## src/rtl/imm_pkg.sv

```systemverilog
// Shared types for the immediate-generation stage: format codes, opcode[6:2]
// constants and the decode result struct.
package imm_pkg;

  localparam logic [2:0] FMT_NONE = 3'd0;
  localparam logic [2:0] FMT_I    = 3'd1;
  localparam logic [2:0] FMT_S    = 3'd2;
  localparam logic [2:0] FMT_B    = 3'd3;
  localparam logic [2:0] FMT_U    = 3'd4;
  localparam logic [2:0] FMT_J    = 3'd5;
  localparam logic [2:0] FMT_Z    = 3'd6;

  localparam logic [4:0] OPC_LOAD     = 5'b00000;
  localparam logic [4:0] OPC_MISC_MEM = 5'b00011;
  localparam logic [4:0] OPC_OP_IMM   = 5'b00100;
  localparam logic [4:0] OPC_AUIPC    = 5'b00101;
  localparam logic [4:0] OPC_OP_IMM32 = 5'b00110;
  localparam logic [4:0] OPC_STORE    = 5'b01000;
  localparam logic [4:0] OPC_OP       = 5'b01100;
  localparam logic [4:0] OPC_LUI      = 5'b01101;
  localparam logic [4:0] OPC_OP32     = 5'b01110;
  localparam logic [4:0] OPC_BRANCH   = 5'b11000;
  localparam logic [4:0] OPC_JALR     = 5'b11001;
  localparam logic [4:0] OPC_JAL      = 5'b11011;
  localparam logic [4:0] OPC_SYSTEM   = 5'b11100;

  // imm is carried at the widest legal XLEN; narrower stages take the low bits,
  // which is still a correct sign extension.
  localparam int IMM_MAXW = 64;

  typedef struct packed {
    logic [IMM_MAXW-1:0] imm;
    logic [2:0]          fmt;
    logic                illegal;
  } imm_res_t;

endpackage

```

## src/rtl/imm_gen_stage_extract.sv

```systemverilog
// Combinational immediate extraction for one instruction word.
// IMMGEN_ZICSR_EN enables the CSR-immediate (FMT_Z) form.
import imm_pkg::*;

module imm_extract #(
  parameter int XLEN = 32
) (
  input  logic [31:0] instr_i,
  output imm_res_t    res_o
);

  logic s;
  assign s = instr_i[31];

  always_comb begin
    res_o = '0;
    res_o.fmt = FMT_NONE;
    unique case (instr_i[6:2])
      OPC_LOAD, OPC_OP_IMM, OPC_JALR: begin
        res_o.fmt = FMT_I;
        res_o.imm = {{52{s}}, instr_i[31:20]};
      end
      OPC_OP_IMM32: begin
        if (XLEN == 64) begin
          res_o.fmt = FMT_I;
          res_o.imm = {{52{s}}, instr_i[31:20]};
        end else begin
          res_o.illegal = 1'b1;
        end
      end
      OPC_STORE: begin
        res_o.fmt = FMT_S;
        res_o.imm = {{52{s}}, instr_i[31:25], instr_i[11:7]};
      end
      OPC_BRANCH: begin
        res_o.fmt = FMT_B;
        res_o.imm = {{51{s}}, s, instr_i[7], instr_i[30:25], instr_i[11:8], 1'b0};
      end
      OPC_LUI, OPC_AUIPC: begin
        res_o.fmt = FMT_U;
        res_o.imm = {{32{s}}, instr_i[31:12], 12'b0};
      end
      OPC_JAL: begin
        res_o.fmt = FMT_J;
        res_o.imm = {{43{s}}, s, instr_i[19:12], instr_i[20], instr_i[30:21], 1'b0};
      end
      OPC_OP, OPC_MISC_MEM: ;
      OPC_OP32: res_o.illegal = (XLEN != 64);
      OPC_SYSTEM: begin
`ifdef IMMGEN_ZICSR_EN
        // csrr*i forms carry a 5-bit unsigned immediate in the rs1 field
        if (instr_i[14] && (instr_i[13:12] != 2'b00)) begin
          res_o.fmt = FMT_Z;
          res_o.imm = {{(IMM_MAXW-5){1'b0}}, instr_i[19:15]};
        end
`endif
      end
      default: res_o.illegal = 1'b1;
    endcase

    if (instr_i[1:0] != 2'b11) begin
      res_o.illegal = 1'b1;
      res_o.fmt     = FMT_NONE;
      res_o.imm     = '0;
    end
  end

endmodule

```

## src/rtl/imm_gen_stage.sv

```systemverilog
// Registered immediate-generation stage with valid/ready, stall, flush and a
// saturating illegal-instruction counter. Optional macro: IMMGEN_ZICSR_EN.
import imm_pkg::*;

module imm_gen_stage #(
  parameter int XLEN  = 32,
  parameter int TAG_W = 32,
  parameter int CNT_W = 16
) (
  input  logic             clk,
  input  logic             rst,
  input  logic             flush,
  input  logic             in_valid,
  output logic             in_ready,
  input  logic [31:0]      in_instr,
  input  logic [TAG_W-1:0] in_tag,
  output logic             out_valid,
  input  logic             out_ready,
  output logic [31:0]      out_instr,
  output logic [TAG_W-1:0] out_tag,
  output logic [XLEN-1:0]  out_imm,
  output logic [2:0]       out_fmt,
  output logic             out_illegal,
  output logic [CNT_W-1:0] illegal_cnt
);

  imm_res_t res;
  logic     unused_imm_hi;
  logic     accept;

  logic             vld_q,   vld_d;
  logic [31:0]      instr_q, instr_d;
  logic [TAG_W-1:0] tag_q,   tag_d;
  logic [XLEN-1:0]  imm_q,   imm_d;
  logic [2:0]       fmt_q,   fmt_d;
  logic             ill_q,   ill_d;
  logic [CNT_W-1:0] cnt_q,   cnt_d;

  imm_extract #(.XLEN(XLEN)) u_extract (
    .instr_i (in_instr),
    .res_o   (res)
  );

  assign unused_imm_hi = ^res.imm;

  assign in_ready = !flush && (!vld_q || out_ready);
  assign accept   = in_valid && in_ready;

  always_comb begin
    vld_d   = vld_q;
    instr_d = instr_q;
    tag_d   = tag_q;
    imm_d   = imm_q;
    fmt_d   = fmt_q;
    ill_d   = ill_q;
    cnt_d   = cnt_q;
    // flush wins; accept is already blocked through in_ready
    if (flush)          vld_d = 1'b0;
    else if (accept)    vld_d = 1'b1;
    else if (out_ready) vld_d = 1'b0;
    if (accept) begin
      instr_d = in_instr;
      tag_d   = in_tag;
      imm_d   = res.imm[XLEN-1:0];
      fmt_d   = res.fmt;
      ill_d   = res.illegal;
      if (res.illegal && (cnt_q != {CNT_W{1'b1}})) cnt_d = cnt_q + CNT_W'(1);
    end
  end

  always_ff @(posedge clk) begin
    if (rst) begin
      vld_q   <= 1'b0;
      instr_q <= '0;
      tag_q   <= '0;
      imm_q   <= '0;
      fmt_q   <= FMT_NONE;
      ill_q   <= 1'b0;
      cnt_q   <= '0;
    end else begin
      vld_q   <= vld_d;
      instr_q <= instr_d;
      tag_q   <= tag_d;
      imm_q   <= imm_d;
      fmt_q   <= fmt_d;
      ill_q   <= ill_d;
      cnt_q   <= cnt_d;
    end
  end

  assign out_valid   = vld_q;
  assign out_instr   = instr_q;
  assign out_tag     = tag_q;
  assign out_imm     = imm_q;
  assign out_fmt     = fmt_q;
  assign out_illegal = ill_q;
  assign illegal_cnt = cnt_q;

endmodule

```

## config.mk

```make
export PLATFORM = ihp-sg13g2
export DESIGN_NAME = imm_gen_stage
export DESIGN_NICKNAME = d
export VERILOG_FILES = /design/src/rtl/imm_pkg.sv /design/src/rtl/imm_gen_stage_extract.sv /design/src/rtl/imm_gen_stage.sv
export SDC_FILE = /design/constraint.sdc
export NUM_CORES = 1
export LEC_CHECK = 0
export BUFFER_PORTS_ARGS = -buffer_cell sg13g2_buf_2
export CAP_MARGIN = 25
export CORE_MARGIN = 24
export CORE_UTILIZATION = 53
export DETAILED_ROUTE_END_ITERATION = 16
export HOLD_SLACK_MARGIN = 0.1
export PLACE_DENSITY = 0.84
export SLEW_MARGIN = 40
export SYNTH_ARGS = -nofsm -noshare
export SYNTH_HDL_FRONTEND = slang
export SYNTH_HIERARCHICAL = 1
export SYNTH_SLANG_ARGS = --single-unit
```

## constraint.sdc

```tcl
create_clock -name clk -period 1.5 [get_ports clk]
set_input_delay 0.075 -clock clk [delete_from_list [all_inputs] [get_ports clk]]
set_output_delay 0.075 -clock clk [all_outputs]
set_load 0.01 [all_outputs]
```

==> results.cfg, run 1 <==
[floorplan]
initial_utilization_pct = 54.7
die_h_um = 188
ios = 187
die-area_um2 = 35400
tap_cells = 0
core-area_um2 = 19000
fp.dieW_um = 188
rows = 36

[global_route]
antenna_found_initial = 0
grt_pass1_vias = 6127
grt_usage_pct = 11.0
grt_pass1_wl_mm = 44.4
grt_max_degree = 17
grt_overflow = 0

[clock_network]
tritoncts = built
cts_root_buf = buf_8
clock_latency_ps = 370
cts_max_level = 5
cts_buffers = 49
clock-sinks = 117
clk_pin_slew_ps = 20
cts.path.max_buffers = 3

[hold_path]
hold_path_class = primary input to flip-flop

[setup_path]
critPathRequiredTime_ps = 1740
start_kind = primary input
worst-setup-path-type = primary input to flip-flop
crit_chain = dlygate4sd3_1, buf_2, nor2b_1, and2_2, buf_2, buf_1, nand2_1, a21oi_1, dlygate4sd3_1
cp.arrival_ps = 1680
critPathSlowestCell = dlygate4sd3_1
reg2reg_slack_ps = 120
critical_path.top_delay_family = buffers and inverters
cp_max_fo = 7
cp_num_buf_inv = 5
cpPeakStageDelay_ps = 390
end_kind = flip-flop

[routing]
drc = 0
viasPerCell = 5.46
firstDrtPassIters = 4
wirelength_mm = 29.4
drtIter0Drc = 388
wl_per_cell_um = 26.6
final_antenna_net_count = 0
dr_total_vias = 6018

[sta]
max_freq_mhz = 693
drv_slew = 0
hold_ws_ps = 156
skew_ps = 6.37
post-route-period-util_pct = 96.2
setup_viol = 0
rsz0062_at_grt = no
finalSetupTns_ps = 0
maxSlewHeadroom_pct = 80.5
tightest_slew_ps = 490
final_hold_viol_count = 0
fanout_violations = 1
layout_min_cycle_time_ps = 1440

[pwr]
power_density_nw_per_um2 = 597
ir_drop_v = 0.0146
p_leak_uw = 0.341

[logic_synthesis]
ys_warn_count = 4
synth_area_um2 = 10400
syn_area_per_cell_um2 = 16.2
syn_inst = 641

[status]
status = finished, violations left
failed_checks = max-fanout violations

[finish]
fillers = 700
antennaDiodeCount = 0
final_nets = 1163
drive_gt1_share_pct = 23.4
syn2layout_area_growth_pct = 51.4

[place]
place_hpwl_mm = 20.5
io_buffers = 186
gp_congestion = 0.575

[job]
maxCapViolCount = 0
[layout by cell type (no fill, tap or decap), types with 22 or more instances in the layout]
| cell type | n |
|---|---|
| buf_8 | 34 |
| buf_1 | 73 |
| tiehi | 117 |
| nand2_1 | 209 |
| dfrbpq_1 | 117 |
| inv_1 | 22 |
| dlygate4sd3_1 | 68 |
| a21oi_1 | 112 |
| buf_2 | 189 |
[tightest hold or removal path: stages]
cell and delay (ps):
buf_2 60, nor2b_1 100, and2_2 140, nand2_1 60, a21oi_1 50
[routing by layer]
layer | global-route usage (%) | vias up | wire, µm
Metal5 | 0 | - | 15
Metal4 | 0.461 | 7 | 1340
Metal3 | 15.8 | 211 | 12100
Metal2 | 29.2 | 2765 | 15900
Metal1 | - | 3035 | -
[metrics by stage]
step                instance area [µm²]  total power, µW  util, %  setup slack (ps)  instances
global route                      15700             9640     82.8              3.74       1103
global placement                  13000             4820     68.6               151        974
detailed placement                13000             4840     68.6               128        974
finish                            15700             9400     82.8              56.8       1103
floorplan                         11200             4620        -               311        757
CTS                               15700             9370     82.7              18.7       1102
[final timing paths]
| path | cells after the start | from | to |
|---|---|---|---|
| setup / recovery | 9 | flush | out_tag[14] |
| hold / removal | 5 | in_valid | out_instr[14] |
| setup reg to reg | 7 | out_valid | out_tag[14] |
| hold reg to reg | 2 | out_imm[31] | out_imm[31] |
[repair_timing]
action | 4_1_cts | 5_1_grt
hold buffers | 68 | 0
resized for setup | 0 | 6
endpoints found under the hold margin | 99 | 0
endpoints found under the setup margin | 0 | 2
setup buffers | 0 | 1
[where the power goes]
group / switching, µW / internal [µW]
logic: 314 / 265
clock network: 1270 / 3180
registers: 30.9 / 4340
total: 1620 / 7780
[registers in the layout, indices dropped and copies added, names as in the netlist]
signal       flops
out_valid        1
out_instr       32
out_fmt          3
out_imm         32
out_tag         32
out_illegal      1
illegal_cnt     16
[final cells by class]
type | count | area, µm² | share of cell area (%)
clock buffers | 49 | 1500 | 9.55
flip-flops and latches | 117 | 5730 | 36.4
multi-input cells | 467 | 4160 | 26.4
tie cells | 117 | 849 | 5.39
inverters | 11 | 59.9 | 0.380
repair buffers | 331 | 3380 | 21.5
clock inverters | 11 | 59.9 | 0.380
No activity file was read; power rests on OpenSTA's default activity.
==> inputs of run 2 (changes only) <==
Settings changed: ABC_AREA set to 1.
==> run 2 against run 1 <==
Net effect: the run ends with negative hold slack, max-fanout violations, negative setup slack unresolved; wire length grew 11%; cell count grew 6.8%; clock power up 2%; clock-buffer cell count rose by 1; combinational power rose by 48%; synthesized cell count grew 6.4%.
==> results.cfg, run 2 <==
[floorplan]
core-area_um2 = 19000
ios = 187
fp.dieW_um = 188
rows = 36
tap_cells = 0
die-area_um2 = 35300
initial_utilization_pct = 54.5
die_h_um = 188

[setup_path]
start_kind = flip-flop
cp_max_fo = 4
cp.arrival_ps = 1810
critPathSlowestCell = dfrbpq_2
end_kind = flip-flop
cp_num_buf_inv = 2
worst-setup-path-type = flip-flop to flip-flop
cpPeakStageDelay_ps = 200
crit_chain = nand2_2, nor3_2, nand4_1, buf_1, nor3_2, nand4_1, nor3_2, nand3_1, nand2_2, buf_8, nand2_2, a21oi_2
critical_path.top_delay_family = simple AND/OR/NAND/NOR gates
critPathRequiredTime_ps = 1730

[logic_synthesis]
syn_inst = 682
ys_warn_count = 4
syn_area_per_cell_um2 = 15.2
synth_area_um2 = 10400

[clock_network]
clock-sinks = 117
cts_root_buf = buf_8
cts_max_level = 5
cts_buffers = 49
cts.path.max_buffers = 3
clock_latency_ps = 360
clk_pin_slew_ps = 30
tritoncts = built

[routing]
drt-metal2-wl_mm = 18.0
dr_total_vias = 6643
route.metal3.wl_mm = 11.8
firstDrtPassIters = 5
drc = 0
metal4RoutedLength_mm = 2.74
viasPerCell = 5.64
final_antenna_net_count = 0
drtIter0Drc = 668
wl_per_cell_um = 27.7
wirelength_mm = 32.6

[global_route]
grt_pass1_wl_mm = 47.3
antenna_found_initial = 0
grt_usage_pct = 11.8
grt_max_degree = 17
grt_pass1_vias = 6287
grt_overflow = 0

[sta]
rsz0062_at_grt = yes
drv_slew = 0
hold_ws_ps = -90.5
layout_min_cycle_time_ps = 1580
max_freq_mhz = 632
tightest_slew_ps = 287
fanout_violations = 1
post-route-period-util_pct = 105
maxSlewHeadroom_pct = 88.5
finalSetupTns_ps = -754
setup_slack_ps = -81.1
final_hold_viol_count = 5
skew_ps = 10.2
setup_viol = 14

[place]
pre_cts_ws_ps = -39.0
io_buffers = 186
place_hpwl_mm = 19.8
gp_congestion = 0.577
placed_area_um2 = 13100

[status]
status = finished, violations left
failed_checks = negative hold slack, max-fanout violations, negative setup slack

[hold_path]
hold_path_class = primary input to flip-flop

[pwr]
seqPwrFrac_pct = 45.7
clkPwrFrac_pct = 45.7
power_density_nw_per_um2 = 613
power.net_switching_uw = 1900
p_comb_share_pct = 8.6
ir_drop_v = 0.00795
switching_share_pct = 19.1
p_int_uw = 8020
p_leak_uw = 0.340

[finish]
fin_util_pct = 85.1
antennaDiodeCount = 0
final_common_cell = buf_2
fillers = 606
final_nets = 1237
final_cell_mix = buf_2, inv_1, tiehi, dfrbpq_1, a21oi_1
final_area_um2 = 16200
drive_gt1_share_pct = 24.8
syn2layout_area_growth_pct = 56.0

[job]
maxCapViolCount = 0
-- run 2: stage by stage --
stage                     std cells  power (µW)
after global placement         1016        5190
after floorplan                 798        4870
after CTS                      1173        9800
final                          1178        9920
after global routing           1178       10200
after detailed placement       1016        5210
-- run 2: area by class of cell --
class | count | area, µm² | share of cell area [%]
flip-flops and latches | 117 | 5740 | 35.5
multi-input cells | 402 | 3620 | 22.4
clock inverters | 11 | 59.9 | 0.370
tie cells | 117 | 849 | 5.25
clock buffers | 50 | 1510 | 9.35
repair buffers | 363 | 3730 | 23.0
inverters | 118 | 666 | 4.12
-- run 2: worst register-to-register path: cells and delay by family, from the launching register on --
| family | cells | stage delay, ps |
|---|---|---|
| compound gates | 1 | 80 |
| buf+inv | 2 | 210 |
| flops | 1 | 200 |
| simple gates | 9 | 960 |
-- run 2: power groups by stage --
| stage | logic (µW) | registers, µW | clock network [µW] |
|---|---|---|---|
| floorplan | 287 | 4580 | 0 |
| global placement | 643 | 4540 | 0 |
| detailed placement | 658 | 4550 | 0 |
| CTS | 795 | 4520 | 4480 |
| global route | 932 | 4540 | 4690 |
| finish | 855 | 4530 | 4530 |
-- run 2: what timing repair did --
action,CTS,global route
setup buffers,28,8
hold endpoints to repair,95,6
pin swaps,5,14
setup endpoints to repair,7,16
hold buffers,68,1
resized for setup,10,13
-- run 2: path summary, 6_finish.rpt --
path | start | end | slack, ps | depth (start not counted)
setup / recovery | illegal_cnt[0] | illegal_cnt[13] | -80 | 12
hold / removal | rst | illegal_cnt[10] | -90 | 2
setup reg to reg | illegal_cnt[0] | illegal_cnt[13] | -80 | 12
hold reg to reg | out_imm[14] | out_imm[14] | 280 | 2
-- run 2: routing by layer --
layer / part of all wire [%] / vias to the layer above / track usage [%]
Metal5: 0.052 / - / 0
Metal3: 36 / 409 / 15.5
Metal2: 55 / 3076 / 33.0
Metal1: - / 3154 / -
Metal4: 8.4 / 4 / 0.946
==> inputs of run 3 (changes only) <==
Settings changed: CORE_MARGIN 24 to 25, TNS_END_PERCENT set to 20.
==> run 3 against run 2 <==
Net effect: the flow finishes with violations (max-fanout violations, negative setup slack); utilization increased by 0.74 points; register-to-register slack worse by 120 ps; combinational power up 1%; clock skew is 5.8 ps lower; critical path type unchanged; critical endpoint is now illegal_cnt[12].
==> results.cfg, run 3 (same netlist as run 2, synthesis figures left out) <==
[global_route]
grt_pass1_vias = 6577
grt_usage_pct = 12.6
grt_overflow = 0
grt_pass1_wl_mm = 50.6
antenna_found_initial = 0
grt_max_degree = 17

[routing]
drc = 0
wl_per_cell_um = 29.4
final_antenna_net_count = 0
dr_total_vias = 7012
firstDrtPassIters = 5
viasPerCell = 5.87
drtIter0Drc = 776
wirelength_mm = 35.1

[place]
io_buffers = 186
placed_area_um2 = 13200
place_hpwl_mm = 20.4
gp_congestion = 0.577

[floorplan]
fp.dieW_um = 190
die-area_um2 = 36000
rows = 36
initial_utilization_pct = 54.7
core-area_um2 = 18900
tap_cells = 0
die_h_um = 190
ios = 187

[hold_path]
holdPathEnd = out_imm[31]
worstHoldStart = in_valid
hold_path_class = primary input to flip-flop
holdPathStages = 4

[finish]
final_cell_mix = buf_2, inv_1, tiehi, dfrbpq_1, a21oi_1
multi_input_comb_area_um2 = 3630
syn2layout_area_growth_pct = 56.8
final_area_um2 = 16300
final_nets = 1254
drive_gt1_share_pct = 25.0
final_common_cell = buf_2
fin_util_pct = 85.8
seq_area_um2 = 5740
fillers = 613
antennaDiodeCount = 0

[setup_path]
start_kind = flip-flop
cp.arrival_ps = 1930
rr_endpoint = illegal_cnt[12]
end_kind = flip-flop
crit_chain = nand2_2, nor3_2, nand4_1, nor3_2, nand4_1, nor3_2, nand3_1, buf_1, nand2_2, buf_1, nand2_2, a21oi_2
cpPeakStageDelay_ps = 190
reg2regPathDepth = 12
reg2reg_from = illegal_cnt[1]
critPathSlowestCell = dfrbpq_2
cp_max_fo = 5
critPathRequiredTime_ps = 1730
reg2reg_slack_ps = -200
worst-setup-path-type = flip-flop to flip-flop

[pwr]
ir_drop_v = 0.0256
report.power.total_uw = 9920
power_density_nw_per_um2 = 610
p_leak_uw = 0.329

[sta]
skew_ps = 4.34
finalSetupTns_ps = -2340
rsz0062_at_grt = yes
max_freq_mhz = 588
final_hold_viol_count = 0
layout_min_cycle_time_ps = 1700
drv_slew = 0
tightest_slew_ps = 257
fanout_violations = 1
maxSlewHeadroom_pct = 89.8
setup_viol = 17
setup_slack_ps = -202
post-route-period-util_pct = 113

[job]
maxCapViolCount = 0

[clock_network]
clock_latency_ps = 360
cts_root_buf = buf_8
cts.path.max_buffers = 3
cts_buffers = 49
clock-sinks = 117
tritoncts = built
clk_pin_slew_ps = 30
cts_max_level = 5

[status]
status = finished, violations left
failed_checks = max-fanout violations, negative setup slack
run 3: cell count changes in the layout (fill, tap and decap cells not counted), sizes merged:
cell / change
dlygate4sd3: -2
buf: +18
run 3: power breakdown:
group | internal, µW | switching (µW)
clock | 3180 | 1340
combinational | 371 | 493
sequential | 4460 | 74.0
total | 8010 | 1910
run 3: metrics by stage:
step,std cells,hold slack [ps],setup WS (ps)
3_5_place_dp,1031,205,-114
5_1_grt,1194,163,-320
2_1_floorplan,798,134,-133
6_report,1194,195,-202
3_3_place_gp,1030,204,22.7
4_1_cts,1193,116,-74.8
run 3: final cells by class:
type	instances	share of cell area, %
Clock inverter	11	0.368
Timing Repair Buffer	380	23.4
Sequential cell	117	35.3
Inverter	118	4.10
Multi-Input combinational cell	402	22.3
Clock buffer	49	9.25
Tie cell	117	5.22
run 3: layer usage:
metal / track usage [%] / wire, µm / vias to the layer above
Metal1: - / - / 3191
Metal2: 35.1 / 18100 / 3283
Metal3: 15.9 / 12700 / 527
Metal4: 1.61 / 4150 / 11
Metal5: 0.175 / 172 / -
run 3: worst max-delay path by stage:
stage	start	cells past startpoint	end	slack (ps)
after floorplan	illegal_cnt[1]	12	illegal_cnt[9]	-130
after global placement	illegal_cnt[2]	12	illegal_cnt[5]	20
after detailed placement	illegal_cnt[2]	12	illegal_cnt[8]	-110
after CTS	illegal_cnt[0]	12	illegal_cnt[8]	-70
after global routing	illegal_cnt[1]	12	illegal_cnt[12]	-320
final	illegal_cnt[1]	12	illegal_cnt[12]	-200
run 3: timing repair:
| action | CTS | global route |
|---|---|---|
| setup buffers | 36 | 6 |
| resized for setup | 11 | 26 |
| hold buffers | 67 | 0 |
| endpoints found under the setup margin | 9 | 29 |
| hold endpoints to repair | 97 | 0 |
| pin swaps | 11 | 10 |
run 3: worst max-delay path, delay by kind of cell, from the launching register on:
| kind | cells | cell delay (ps) |
|---|---|---|
| simple gates | 9 | 1080 |
| buf+inv | 2 | 220 |
| flops | 1 | 190 |
| compound gates | 1 | 80 |
